[config.mk]
export PLATFORM = ihp-sg13g2
export DESIGN_NAME = memoria_principal
export DESIGN_NICKNAME = d
export VERILOG_FILES = /design/src/rtl/memoria_pkg.sv /design/src/rtl/memoria_principal_contador_latencia.sv /design/src/rtl/memoria_principal.sv
export SDC_FILE = /design/constraint.sdc
export NUM_CORES = 1
export LEC_CHECK = 0
export BUFFER_PORTS_ARGS = -buffer_cell sg13g2_buf_2
export CORE_UTILIZATION = 30
export CTS_CLUSTER_DIAMETER = 80
export DETAILED_ROUTE_END_ITERATION = 16
export PLACE_DENSITY = 0.43
export SYNTH_ARGS = -nofsm -noshare
export SYNTH_HDL_FRONTEND = slang
export SYNTH_SLANG_ARGS = --single-unit
[constraint.sdc]
create_clock -name clock -period 3.5 [get_ports clock]
set_input_delay 0.7 -clock clock [delete_from_list [all_inputs] [get_ports clock]]
set_output_delay 0.7 -clock clock [all_outputs]
set_load 0.005 [all_outputs]
[src/rtl/memoria_pkg.sv]
// rtl/memoria_pkg.sv - shared widths, state encoding and helpers for memoria_principal
package memoria_pkg;

    localparam int ADDR_W          = 5;
    localparam int DATA_W          = 3;
    localparam int DEPTH           = 32;
    localparam int CNT_W           = 4;
    localparam int STAT_W          = 8;
    localparam int LATENCY_DEFAULT = 3;

    typedef enum logic [1:0] {
        IDLE   = 2'd0,
        ACCESS = 2'd1,
        DONE   = 2'd2
    } state_t;

    // Completion counters stick at their maximum instead of wrapping.
    function automatic logic [STAT_W-1:0] sat_inc(input logic [STAT_W-1:0] value);
        return (value == {STAT_W{1'b1}}) ? value : value + STAT_W'(1);
    endfunction

endpackage

[src/rtl/memoria_principal_contador_latencia.sv]
// rtl/memoria_principal_contador_latencia.sv - loadable down-counter with zero flag
module contador_latencia
    import memoria_pkg::*;
#(
    parameter int WIDTH = CNT_W
) (
    input  logic             clock,
    input  logic             reset,
    input  logic             load,
    input  logic [WIDTH-1:0] load_value,
    input  logic             dec,
    output logic [WIDTH-1:0] count,
    output logic             zero
);

    always_ff @(posedge clock) begin
        if (reset) begin
            count <= '0;
        end else if (load) begin
            count <= load_value;
        end else if (dec && (count != '0)) begin
            count <= count - WIDTH'(1);
        end
    end

    assign zero = (count == '0);

endmodule

[src/rtl/memoria_principal.sv]
// rtl/memoria_principal.sv - fixed-latency main-memory responder for cache fills and write-backs
module memoria_principal
    import memoria_pkg::*;
#(
    parameter int LATENCY = LATENCY_DEFAULT
) (
    input  logic              clock,
    input  logic              reset,
    input  logic              req,
    input  logic              we,
    input  logic [ADDR_W-1:0] addr,
    input  logic [DATA_W-1:0] wdata,
    output logic              ready,
    output logic              ack,
    output logic [DATA_W-1:0] rdata,
    output logic              busy,
    output logic [STAT_W-1:0] rd_count,
    output logic [STAT_W-1:0] wr_count
);

    localparam logic [CNT_W-1:0] LOAD_VALUE = CNT_W'(LATENCY - 1);

    state_t              state;
    state_t              next_state;
    logic                accept;
    logic                finish;
    logic                cnt_zero;
    logic [CNT_W-1:0]    cnt_value;
    logic                we_q;
    logic [ADDR_W-1:0]   addr_q;
    logic [DATA_W-1:0]   wdata_q;
    logic [DATA_W-1:0]   mem [DEPTH];

    assign accept = req && (state == IDLE);
    assign finish = (state == ACCESS) && cnt_zero;

    contador_latencia #(
        .WIDTH(CNT_W)
    ) u_contador (
        .clock     (clock),
        .reset     (reset),
        .load      (accept),
        .load_value(LOAD_VALUE),
        .dec       (state == ACCESS),
        .count     (cnt_value),
        .zero      (cnt_zero)
    );

    always_ff @(posedge clock) begin
        if (reset) begin
            state <= IDLE;
        end else begin
            state <= next_state;
        end
    end

    always_comb begin
        next_state = state;
        ready      = 1'b0;
        ack        = 1'b0;
        case (state)
            IDLE: begin
                ready = 1'b1;
                if (accept) begin
                    next_state = ACCESS;
                end
            end
            ACCESS: begin
                if (cnt_zero) begin
                    next_state = DONE;
                end
            end
            DONE: begin
                ack        = 1'b1;
                next_state = IDLE;
            end
            default: begin
                next_state = IDLE;
            end
        endcase
    end

    assign busy = ~ready;

    // Transaction fields are frozen at acceptance; later input changes are ignored.
    always_ff @(posedge clock) begin
        if (reset) begin
            we_q    <= 1'b0;
            addr_q  <= '0;
            wdata_q <= '0;
        end else if (accept) begin
            we_q    <= we;
            addr_q  <= addr;
            wdata_q <= wdata;
        end
    end

    // The array is committed on the ACCESS->DONE edge so a following read sees it.
    always_ff @(posedge clock) begin
        if (reset) begin
            for (int i = 0; i < DEPTH; i++) begin
                mem[i] <= DATA_W'(i);
            end
            rdata <= '0;
        end else if (finish) begin
            if (we_q) begin
                mem[addr_q] <= wdata_q;
            end else begin
                rdata <= mem[addr_q];
            end
        end
    end

    always_ff @(posedge clock) begin
        if (reset) begin
            rd_count <= '0;
            wr_count <= '0;
        end else if (state == DONE) begin
            if (we_q) begin
                wr_count <= sat_inc(wr_count);
            end else begin
                rd_count <= sat_inc(rd_count);
            end
        end
    end

    logic unused_cnt;
    assign unused_cnt = ^cnt_value;

endmodule
* Word-level counts from Yosys, hierarchy flattened *
Memories as Yosys holds them, arrays and structs flattened. A register that Yosys moved wholly into a read port is not among the register bits.
Index checks and enable logic that the tools add are counted.

word-level totals
  register bits = 31
  memories = 1
  word-level logic and storage cells = 51
  input bits = 12
  memory bits (writable) = 96

cells by class
  multiplexer cells = 16
  add/subtract/negate cells = 3
  reduce and logical (&&, ||, !) cells = 13
  bitwise operators = 4
  equal/unequal tests = 6

memories
  memory  words  width  read ports  clocked after memory_dff  write ports  RTL line                 source
  mem     32     3      1           1                         32           memoria_principal.sv:32  logic [DATA_W-1:0] mem [DEPTH];

operators with widths
  cell                                                                   count
  8-bit by 1-bit adder with 8-bit output, second input constant          2
  8-bit equality test, second input constant                             2
  1-bit two-way mux                                                      9
  2-bit two-way mux                                                      4
  3-bit AND reduction                                                    2
  5-bit two-way mux                                                      1
  4-bit logical NOT                                                      1
  2-bit != test, second input constant                                   2
  1-bit NOT                                                              4
  2-bit case mux with 2 select lines                                     1
  2-bit AND reduction                                                    2
  4-bit nonzero test                                                     1
  4-bit by 1-bit subtractor with 4-bit output, second input constant     1
  1-bit logical AND                                                      3
  3-bit two-way mux                                                      1
  3-bit OR reduction                                                     1
  2-bit by 1-bit equality test with 1-bit output, second input constant  1
  2-bit equality test, second input constant                             1
  2-bit logical NOT                                                      1
  2-bit nonzero test                                                     1
  2-bit OR reduction                                                     1

* Longest topological paths before layout *
Gate-level depths: netlist (run 1).

  word-level depth = 7
  mapped depth = 9

* Cells and area by module *
A second synthesis (run 1) with hierarchy kept.

unflattened totals
  cells, all modules = 645
  area total of the unflattened synthesis = 12366.8 um^2

modules (own cells, without submodules)
  module             cells an instance  sequential area each (um^2)  instances  area an instance (um^2)
  memoria_principal  616                6172.6                       1          11920.5
  contador_latencia  29                 196.0                        1          446.3

* Worst setup path before layout (run 1) *
OpenSTA, ideal clock, no wires.

  path type = input to register
  from = input reset
  to = memory mem[16][0]
  slack = 1.752 ns
  stages = 6
  data arrival time = 1.630 ns
  buffers on the path = 2
  data required time = 3.382 ns
  path through = buf_8 > or4_1 > buf_4 > nor4_2 > nand3_1 > mux2_1

RTL lines
  what         RTL line                 source
  from (decl)  memoria_principal.sv:8   input logic reset,
  to (decl)    memoria_principal.sv:32

==> flow_summary.html, run 1 <==
<table>
<tr><th>Metric</th><th>Value</th></tr>
<tr><th colspan="2">Floorplanning</th></tr>
<tr><td>Initial core utilization</td><td>30.37%</td></tr>
<tr><td>Core area</td><td>0.04193 sq mm</td></tr>
<tr><td>I/O pin cnt</td><td>34</td></tr>
<tr><td>Area enclosed by the die boundary</td><td>0.05810 sq mm</td></tr>
<tr><td>X dimension of the die</td><td>241.0 um</td></tr>
<tr><td>Tapcells</td><td>0</td></tr>
<tr><td>Vertical extent of the die</td><td>241.0 um</td></tr>
<tr><td>Row cnt</td><td>54</td></tr>
<tr><th colspan="2">Clocking</th></tr>
<tr><td>CTS tree</td><td>built</td></tr>
<tr><td>Clock latency on the worst-skew pair</td><td>0.37 ns</td></tr>
<tr><td>Total clock buffers created by CTS</td><td>49</td></tr>
<tr><td>CTS clk-pin slew, worst paths</td><td>0.03 ns</td></tr>
<tr><td>Number of setup buffers added after CTS</td><td>0</td></tr>
<tr><td>Clock tree buffer depth</td><td>3</td></tr>
<tr><td>Count of instances resized after the clock tree is built</td><td>0</td></tr>
<tr><td>Root buf cell</td><td>sg13g2_buf_8</td></tr>
<tr><td>Hold-fix buffers at CTS</td><td>0</td></tr>
<tr><td>CTS sink count</td><td>130</td></tr>
<tr><td>Maximum level of the CTS H-tree</td><td>5</td></tr>
<tr><th colspan="2">Global routing</th></tr>
<tr><td>GR Overflow Total</td><td>0</td></tr>
<tr><td>Largest net degree at the start of global routing</td><td>17</td></tr>
<tr><td>Overall Global Routing Usage</td><td>5.792%</td></tr>
<tr><td>Global-route wire length before repair</td><td>37890 um</td></tr>
<tr><td>Number of global-route vias before repair</td><td>5368</td></tr>
<tr><td>Antenna violations before repair</td><td>0</td></tr>
<tr><th colspan="2">Timing</th></tr>
<tr><td>Final critical-path required period</td><td>2.028 ns</td></tr>
<tr><td>Maximum achievable frequency</td><td>493.0 MHz</td></tr>
<tr><td>Final Max Tran Viols</td><td>0</td></tr>
<tr><td>Unrepaired setup endpoints after global routing</td><td>false</td></tr>
<tr><td>Worst setup slack after layout</td><td>1.472 ns</td></tr>
<tr><td>Pins over their fanout limit</td><td>1</td></tr>
<tr><td>Worst slew margin relative to its limit</td><td>75.37%</td></tr>
<tr><td>Least-Margin Pin Slew</td><td>0.6175 ns</td></tr>
<tr><td>Sum of negative setup slack</td><td>0 ns</td></tr>
<tr><td>Setup Skew</td><td>0.004884 ns</td></tr>
<tr><td>Setup Viol. Count Final</td><td>0</td></tr>
<tr><td>Share of the clock period used by the worst path after layout</td><td>57.95%</td></tr>
<tr><td>Final Hold Vio Count</td><td>0</td></tr>
<tr><th colspan="2">Logic synthesis</th></tr>
<tr><td>Mux cell area share after synthesis</td><td>20.84%</td></tr>
<tr><td>Part of the Yosys area used for sequential elements</td><td>50.01%</td></tr>
<tr><td>Synth cell count leaders</td><td>130 x sg13g2_dfrbpq_1, 119 x sg13g2_mux2_1, 57 x sg13g2_nor2b_1, 50 x sg13g2_nand2_1, 48 x sg13g2_or2_1</td></tr>
<tr><td>Total of flip-flops plus latches after synthesis</td><td>130</td></tr>
<tr><td>Dominant combinational cell family by area after synthesis</td><td>multiplexers</td></tr>
<tr><td>XOR/XNOR Fraction of Synth Area</td><td>1.140%</td></tr>
<tr><td>Cells after synthesis</td><td>638</td></tr>
<tr><td>Cell area after synthesis</td><td>0.01274 sq mm</td></tr>
<tr><td>Area fraction of the dominant cell type after synthesis</td><td>50.01%</td></tr>
<tr><td>Top-count cell post-synth</td><td>sg13g2_dfrbpq_1</td></tr>
<tr><td>Fraction of the mapped netlist area in compound gates</td><td>3.688%</td></tr>
<tr><td>Yosys warns</td><td>1</td></tr>
<tr><td>Flip-flop cell with the highest count after synthesis</td><td>sg13g2_dfrbpq_1</td></tr>
<tr><td>Area fraction in and, or, nand and nor cells after synthesis</td><td>17.58%</td></tr>
<tr><td>Largest area contributor in the netlist</td><td>sg13g2_dfrbpq_1</td></tr>
<tr><td>Largest cells by area after synthesis</td><td>sg13g2_dfrbpq_1 50%, sg13g2_mux2_1 17%, sg13g2_nor2b_1 4.1%, sg13g2_mux4_1 3.9%, sg13g2_buf_8 3.9%</td></tr>
<tr><td>Number of different library cells in the post-synthesis netlist</td><td>39</td></tr>
<tr><td>Average instance area after synthesis</td><td>19.96 sq um</td></tr>
<tr><th colspan="2">Status</th></tr>
<tr><td>Status</td><td>complete, but fails checks</td></tr>
<tr><td>Violated checks</td><td>fanout limit</td></tr>
<tr><th colspan="2">Worst hold path</th></tr>
<tr><td>Class of the tightest hold or removal check</td><td>reg -&gt; reg</td></tr>
<tr><th colspan="2">Routing</th></tr>
<tr><td>Wl on Metal2</td><td>12670 um</td></tr>
<tr><td>Number of vias per cell</td><td>5.667</td></tr>
<tr><td>Vias after detailed routing</td><td>4806</td></tr>
<tr><td>Length of the first detailed-routing pass in iterations</td><td>4</td></tr>
<tr><td>Antenna-violating nets left</td><td>0</td></tr>
<tr><td>WL final</td><td>24140 um</td></tr>
<tr><td>Detailed-routed wire length on Metal3</td><td>11280 um</td></tr>
<tr><td>DRC errors left</td><td>0</td></tr>
<tr><td>Routed length on Metal4</td><td>187 um</td></tr>
<tr><td>Number of DRC violations after detailed-routing iteration 0</td><td>204</td></tr>
<tr><td>Routed wirelength normalized by instance count</td><td>28.46 um</td></tr>
<tr><td>Highest layer used for signal routing</td><td>Metal4</td></tr>
<tr><th colspan="2">Layout</th></tr>
<tr><td>Final non-filler cell total</td><td>848</td></tr>
<tr><td>Share of post-route cells with drive strength above 1</td><td>10.61%</td></tr>
<tr><td>Post-synthesis to final-layout area growth</td><td>18.48%</td></tr>
<tr><td>Number of filler instances in the final layout</td><td>2686</td></tr>
<tr><td>Finished Cell Area</td><td>0.01509 sq mm</td></tr>
<tr><td>Total number of nets in the final design</td><td>860</td></tr>
<tr><td>Diode count</td><td>0</td></tr>
<tr><th colspan="2">Setup path</th></tr>
<tr><td>Category of the critical setup timing path</td><td>reg -&gt; reg</td></tr>
<tr><td>Largest fanout on the critical path</td><td>8</td></tr>
<tr><td>Endpoint kind of the worst setup timing path</td><td>flop</td></tr>
<tr><td>Required time of the critical path</td><td>3.73 ns</td></tr>
<tr><td>Kind of start point of the critical path</td><td>flop</td></tr>
<tr><td>Arrival time of data at the critical path endpoint</td><td>2.26 ns</td></tr>
<tr><th colspan="2">Power</th></tr>
<tr><td>Total power</td><td>4058 uW</td></tr>
<tr><td>Maximum vdd drop</td><td>5.210 mV</td></tr>
<tr><td>Leak</td><td>1.756 uW</td></tr>
<tr><td>Power Dens Cells</td><td>269.0 mW/mm^2</td></tr>
<tr><th colspan="2">Place</th></tr>
<tr><td>Instance area after placement</td><td>0.01357 sq mm</td></tr>
<tr><td>Routability cong.</td><td>0.4761</td></tr>
<tr><td>Port buffer count</td><td>33</td></tr>
<tr><td>Worst slack, placed</td><td>1.284 ns</td></tr>
<tr><td>Hpwl dp</td><td>17860 um</td></tr>
<tr><td>Placed cell count</td><td>797</td></tr>
<tr><th colspan="2">Run</th></tr>
<tr><td>Max_cap viols</td><td>0</td></tr>
</table>
[routing by layer]
layer / up-vias / global-route usage, %
Metal5: - / 0
Metal4: 0 / 0
Metal3: 27 / 9.808
Metal2: 2182 / 13.73
Metal1: 2597 / -
[cell families after synthesis]
| logic type | Yosys count |
|---|---|
| xor gates and xnor gates | 10 |
| buffers and inverters | 70 |
| and+or+nand+nor | 250 |
| other | 1 |
| muxes | 132 |
| AOI/OAI and AO/OA | 45 |
| DFF | 130 |
[worst max-delay path: stages, from the launching register on]
cell and delay (ns):
sg13g2_dfrbpq_1 0.29, sg13g2_buf_1 0.29, sg13g2_buf_1 0.31, sg13g2_buf_1 0.26, sg13g2_mux4_1 0.20, sg13g2_mux2_1 0.13, sg13g2_a221oi_1 0.28, sg13g2_a221oi_1 0.13
[flip-flops by register name, summed over array words and instances, names as in the netlist]
register and cells:
rd_count 8, we_q 1, state 2, rdata 3, wdata_q 3, wr_count 8
mem 96, u_contador.count 4, addr_q 5
[placed cells by master (no fill, tap or decap), drive strengths merged, types with 4 or more instances in the layout]
cell type | synthesis | layout
nor4 | 4 | 4
and2 | 7 | 7
a22oi | 6 | 6
and3 | 4 | 4
a21oi | 22 | 22
nor2 | 20 | 20
dfrbpq | 130 | 130
nand2b | 9 | 9
nand3 | 24 | 24
buf | 51 | 131
nand2 | 50 | 50
nor3 | 16 | 16
o21ai | 7 | 7
or2 | 49 | 49
nor2b | 57 | 57
xnor2 | 7 | 7
inv | 18 | 20
mux4 | 13 | 13
a221oi | 8 | 8
tiehi | 1 | 130
mux2 | 119 | 119
[report_power, final]
group	switching (uW)	internal (uW)
sequential	15.0	1950
clock	558	1350
combinational	108	66.2
[worst paths after layout]
| path | cells after the start | from | to | slack [ns] |
|---|---|---|---|---|
| max | 7 | addr_q[1]$_SDFFE_PP0P_ | rdata[2]$_SDFFE_PP0P_ | 1.47 |
| min | 2 | u_contador.count[3]$_SDFFE_PP0P_ | u_contador.count[3]$_SDFFE_PP0P_ | 0.29 |
| max reg2reg | 7 | addr_q[1]$_SDFFE_PP0P_ | rdata[2]$_SDFFE_PP0P_ | 1.47 |
| min reg2reg | 2 | u_contador.count[3]$_SDFFE_PP0P_ | u_contador.count[3]$_SDFFE_PP0P_ | 0.29 |
[layout make-up]
class | instances | area [sq um] | share of cell area [%]
repair buffers | 82 | 655.0 | 4.341
flip-flops and latches | 130 | 6369 | 42.21
inverters | 18 | 97.98 | 0.6493
clock buffers | 49 | 1504 | 9.969
multi-input cells | 437 | 5509 | 36.51
clock inverters | 2 | 10.89 | 0.07215
tie cells | 130 | 943.5 | 6.253
[stage by stage]
stage / utilization, % / hold WS (ns)
3_5_place_dp: 32.37 / 0.2824
4_1_cts: 35.98 / 0.2916
3_3_place_gp: 32.37 / 0.2769
5_1_grt: 35.98 / 0.2987
6_report: 35.98 / 0.2861
2_1_floorplan: - / 0.2610
Power figures use the tool's default switching activity.
==> run 2, diff against run 1 <==
- PLACE_DENSITY: 0.43 -> 0.45
- clock period: 3.5 -> 1.7 ns (I/O delays scaled with it)
==> flow_summary.html, run 2 (synthesized netlist as in run 1, its figures left out) <==
<table>
<tr><th>Metric</th><th>Value</th></tr>
<tr><th colspan="2">Timing</th></tr>
<tr><td>Share of the clock period used by the worst path after layout</td><td>92.14%</td></tr>
<tr><td>Final Hold Vio Count</td><td>0</td></tr>
<tr><td>Sum of negative setup slack</td><td>0 ns</td></tr>
<tr><td>Worst slew margin relative to its limit</td><td>86.63%</td></tr>
<tr><td>Worst setup slack after layout</td><td>0.1336 ns</td></tr>
<tr><td>Least-Margin Pin Slew</td><td>0.3353 ns</td></tr>
<tr><td>Maximum achievable frequency</td><td>638.4 MHz</td></tr>
<tr><td>Setup Viol. Count Final</td><td>0</td></tr>
<tr><td>Setup Skew</td><td>0.003839 ns</td></tr>
<tr><td>Pins over their fanout limit</td><td>1</td></tr>
<tr><td>Final critical-path required period</td><td>1.566 ns</td></tr>
<tr><td>Hold slack final</td><td>0.1510 ns</td></tr>
<tr><td>Unrepaired setup endpoints after global routing</td><td>false</td></tr>
<tr><td>Final Max Tran Viols</td><td>0</td></tr>
<tr><th colspan="2">Routing</th></tr>
<tr><td>Number of DRC violations after detailed-routing iteration 0</td><td>190</td></tr>
<tr><td>DRC errors left</td><td>0</td></tr>
<tr><td>Antenna-violating nets left</td><td>0</td></tr>
<tr><td>Vias after detailed routing</td><td>4846</td></tr>
<tr><td>WL final</td><td>24150 um</td></tr>
<tr><td>Routed wirelength normalized by instance count</td><td>28.08 um</td></tr>
<tr><td>Number of vias per cell</td><td>5.635</td></tr>
<tr><td>Length of the first detailed-routing pass in iterations</td><td>4</td></tr>
<tr><th colspan="2">Clocking</th></tr>
<tr><td>Total clock buffers created by CTS</td><td>49</td></tr>
<tr><td>CTS clk-pin slew, worst paths</td><td>0.02 ns</td></tr>
<tr><td>Root buf cell</td><td>sg13g2_buf_8</td></tr>
<tr><td>Maximum level of the CTS H-tree</td><td>5</td></tr>
<tr><td>Clock latency on the worst-skew pair</td><td>0.37 ns</td></tr>
<tr><td>CTS tree</td><td>built</td></tr>
<tr><td>CTS sink count</td><td>130</td></tr>
<tr><td>Hold-fix buffers at CTS</td><td>0</td></tr>
<tr><td>Clock tree buffer depth</td><td>3</td></tr>
<tr><th colspan="2">Setup path</th></tr>
<tr><td>Delay contributed by the slowest stage of the critical path</td><td>0.28 ns</td></tr>
<tr><td>Endpoint kind of the worst setup timing path</td><td>flop</td></tr>
<tr><td>Crit-path slowest cell</td><td>sg13g2_nand3_1</td></tr>
<tr><td>Kind of start point of the critical path</td><td>flop</td></tr>
<tr><td>Dominant delay contributor by cell family on the critical path</td><td>simple AND/OR/NAND/NOR gates</td></tr>
<tr><td>Largest fanout on the critical path</td><td>8</td></tr>
<tr><td>Category of the critical setup timing path</td><td>reg -&gt; reg</td></tr>
<tr><td>Required time of the critical path</td><td>1.95 ns</td></tr>
<tr><td>Bufs and invs on worst path</td><td>1</td></tr>
<tr><td>Cell breakdown of the critical path</td><td>or3_2 -&gt; or4_1 -&gt; nor4_2 -&gt; buf_2 -&gt; nand3_1 -&gt; mux2_1</td></tr>
<tr><td>Arrival time of data at the critical path endpoint</td><td>1.81 ns</td></tr>
<tr><th colspan="2">Global routing</th></tr>
<tr><td>Global-route wire length before repair</td><td>37610 um</td></tr>
<tr><td>Number of global-route vias before repair</td><td>5295</td></tr>
<tr><td>Overall Global Routing Usage</td><td>5.709%</td></tr>
<tr><td>GR Overflow Total</td><td>0</td></tr>
<tr><td>Largest net degree at the start of global routing</td><td>17</td></tr>
<tr><td>Antenna violations before repair</td><td>0</td></tr>
<tr><th colspan="2">Floorplanning</th></tr>
<tr><td>Row cnt</td><td>54</td></tr>
<tr><td>Initial core utilization</td><td>30.37%</td></tr>
<tr><td>I/O pin cnt</td><td>34</td></tr>
<tr><td>Vertical extent of the die</td><td>241.0 um</td></tr>
<tr><td>Area enclosed by the die boundary</td><td>0.05810 sq mm</td></tr>
<tr><td>X dimension of the die</td><td>241.0 um</td></tr>
<tr><td>Tapcells</td><td>0</td></tr>
<tr><td>Core area</td><td>0.04193 sq mm</td></tr>
<tr><th colspan="2">Layout</th></tr>
<tr><td>Biggest register</td><td>mem</td></tr>
<tr><td>Top library cells by usage in the layout, fill and taps aside</td><td>130 x sg13g2_dfrbpq_1, 130 x sg13g2_tiehi, 119 x sg13g2_mux2_1</td></tr>
<tr><td>Total number of nets in the final design</td><td>872</td></tr>
<tr><td>Share of post-route cells with drive strength above 1</td><td>12.56%</td></tr>
<tr><td>Largest regs</td><td>mem: 96 flops, rd_count: 8 flops, wr_count: 8 flops</td></tr>
<tr><td>Max FFs per register</td><td>96</td></tr>
<tr><td>Final non-filler cell total</td><td>860</td></tr>
<tr><td>Diode count</td><td>0</td></tr>
<tr><td>Post-synthesis to final-layout area growth</td><td>19.60%</td></tr>
<tr><th colspan="2">Power</th></tr>
<tr><td>Power Dens Cells</td><td>548.2 mW/mm^2</td></tr>
<tr><td>Maximum vdd drop</td><td>8.648 mV</td></tr>
<tr><td>Leak</td><td>1.754 uW</td></tr>
<tr><th colspan="2">Status</th></tr>
<tr><td>Violated checks</td><td>fanout limit</td></tr>
<tr><td>Status</td><td>complete, but fails checks</td></tr>
<tr><th colspan="2">Run</th></tr>
<tr><td>Max_cap viols</td><td>0</td></tr>
<tr><th colspan="2">Place</th></tr>
<tr><td>Port buffer count</td><td>33</td></tr>
<tr><td>Worst slack, placed</td><td>0.03096 ns</td></tr>
<tr><td>Placed cell count</td><td>808</td></tr>
<tr><td>Hpwl dp</td><td>18260 um</td></tr>
<tr><td>Routability cong.</td><td>0.4809</td></tr>
<tr><th colspan="2">Worst hold path</th></tr>
<tr><td>Class of the tightest hold or removal check</td><td>in -&gt; reg</td></tr>
</table>
run 2: routing by layer:
layer / track usage, % / vias to the layer above / routed length (um)
Metal5: 0 / - / 0
Metal4: 0 / 0 / 169
Metal3: 9.908 / 39 / 11270
Metal2: 13.22 / 2180 / 12710
Metal1: - / 2627 / -
run 2: worst paths after layout:
check / to / cells after the start / slack, ns / from
min: wdata_q[2]$_SDFFE_PP0P_ / 3 / 0.15 / wdata[2]
max reg2reg: mem[20][1]$_SDFFCE_PN0P_ / 6 / 0.13 / u_contador.count[1]$_SDFFE_PP0P_
min reg2reg: u_contador.count[3]$_SDFFE_PP0P_ / 2 / 0.30 / u_contador.count[3]$_SDFFE_PP0P_
max: mem[20][1]$_SDFFCE_PN0P_ / 6 / 0.13 / u_contador.count[1]$_SDFFE_PP0P_
run 2: metrics by stage:
| stage | total power (uW) | instance area (sq um) | utilization [%] |
|---|---|---|---|
| floorplan | 4387 | 13670 | - |
| CTS | 8412 | 15220 | 36.29 |
| global placement | 4460 | 13700 | 32.68 |
| global route | 8607 | 15230 | 36.32 |
| detailed placement | 4459 | 13700 | 32.68 |
| finish | 8350 | 15230 | 36.32 |
run 2: final cells by class:
class                   instances  area, sq um
inverters                      18        97.98
tie cells                     130        943.5
flip-flops and latches        130         6369
clock inverters                 2        10.89
repair buffers                 94        798.3
multi-input cells             437         5509
clock buffers                  49         1504
fillers                      2663        26700
run 2: repair_timing:
action | CTS | global route
setup buffers | 0 | 1
endpoints found under the setup margin | 0 | 6
gates resized for setup | 0 | 1
endpoints found under the hold margin | 0 | 0
run 2: where the power goes:
part | switching (uW) | total (uW) | internal [uW]
Combinational | 225 | 372 | 147
Sequential | 33.3 | 4060 | 4020
Clock | 1130 | 3920 | 2790
run 2: worst min-delay path: cells and delay by family:
| family | cells | cell delay [ns] |
|---|---|---|
| AND/OR/NAND/NOR | 1 | 0.03 |
| buffers and inverters | 1 | 0.06 |
| AO/OA/AOI/OAI | 1 | 0.05 |
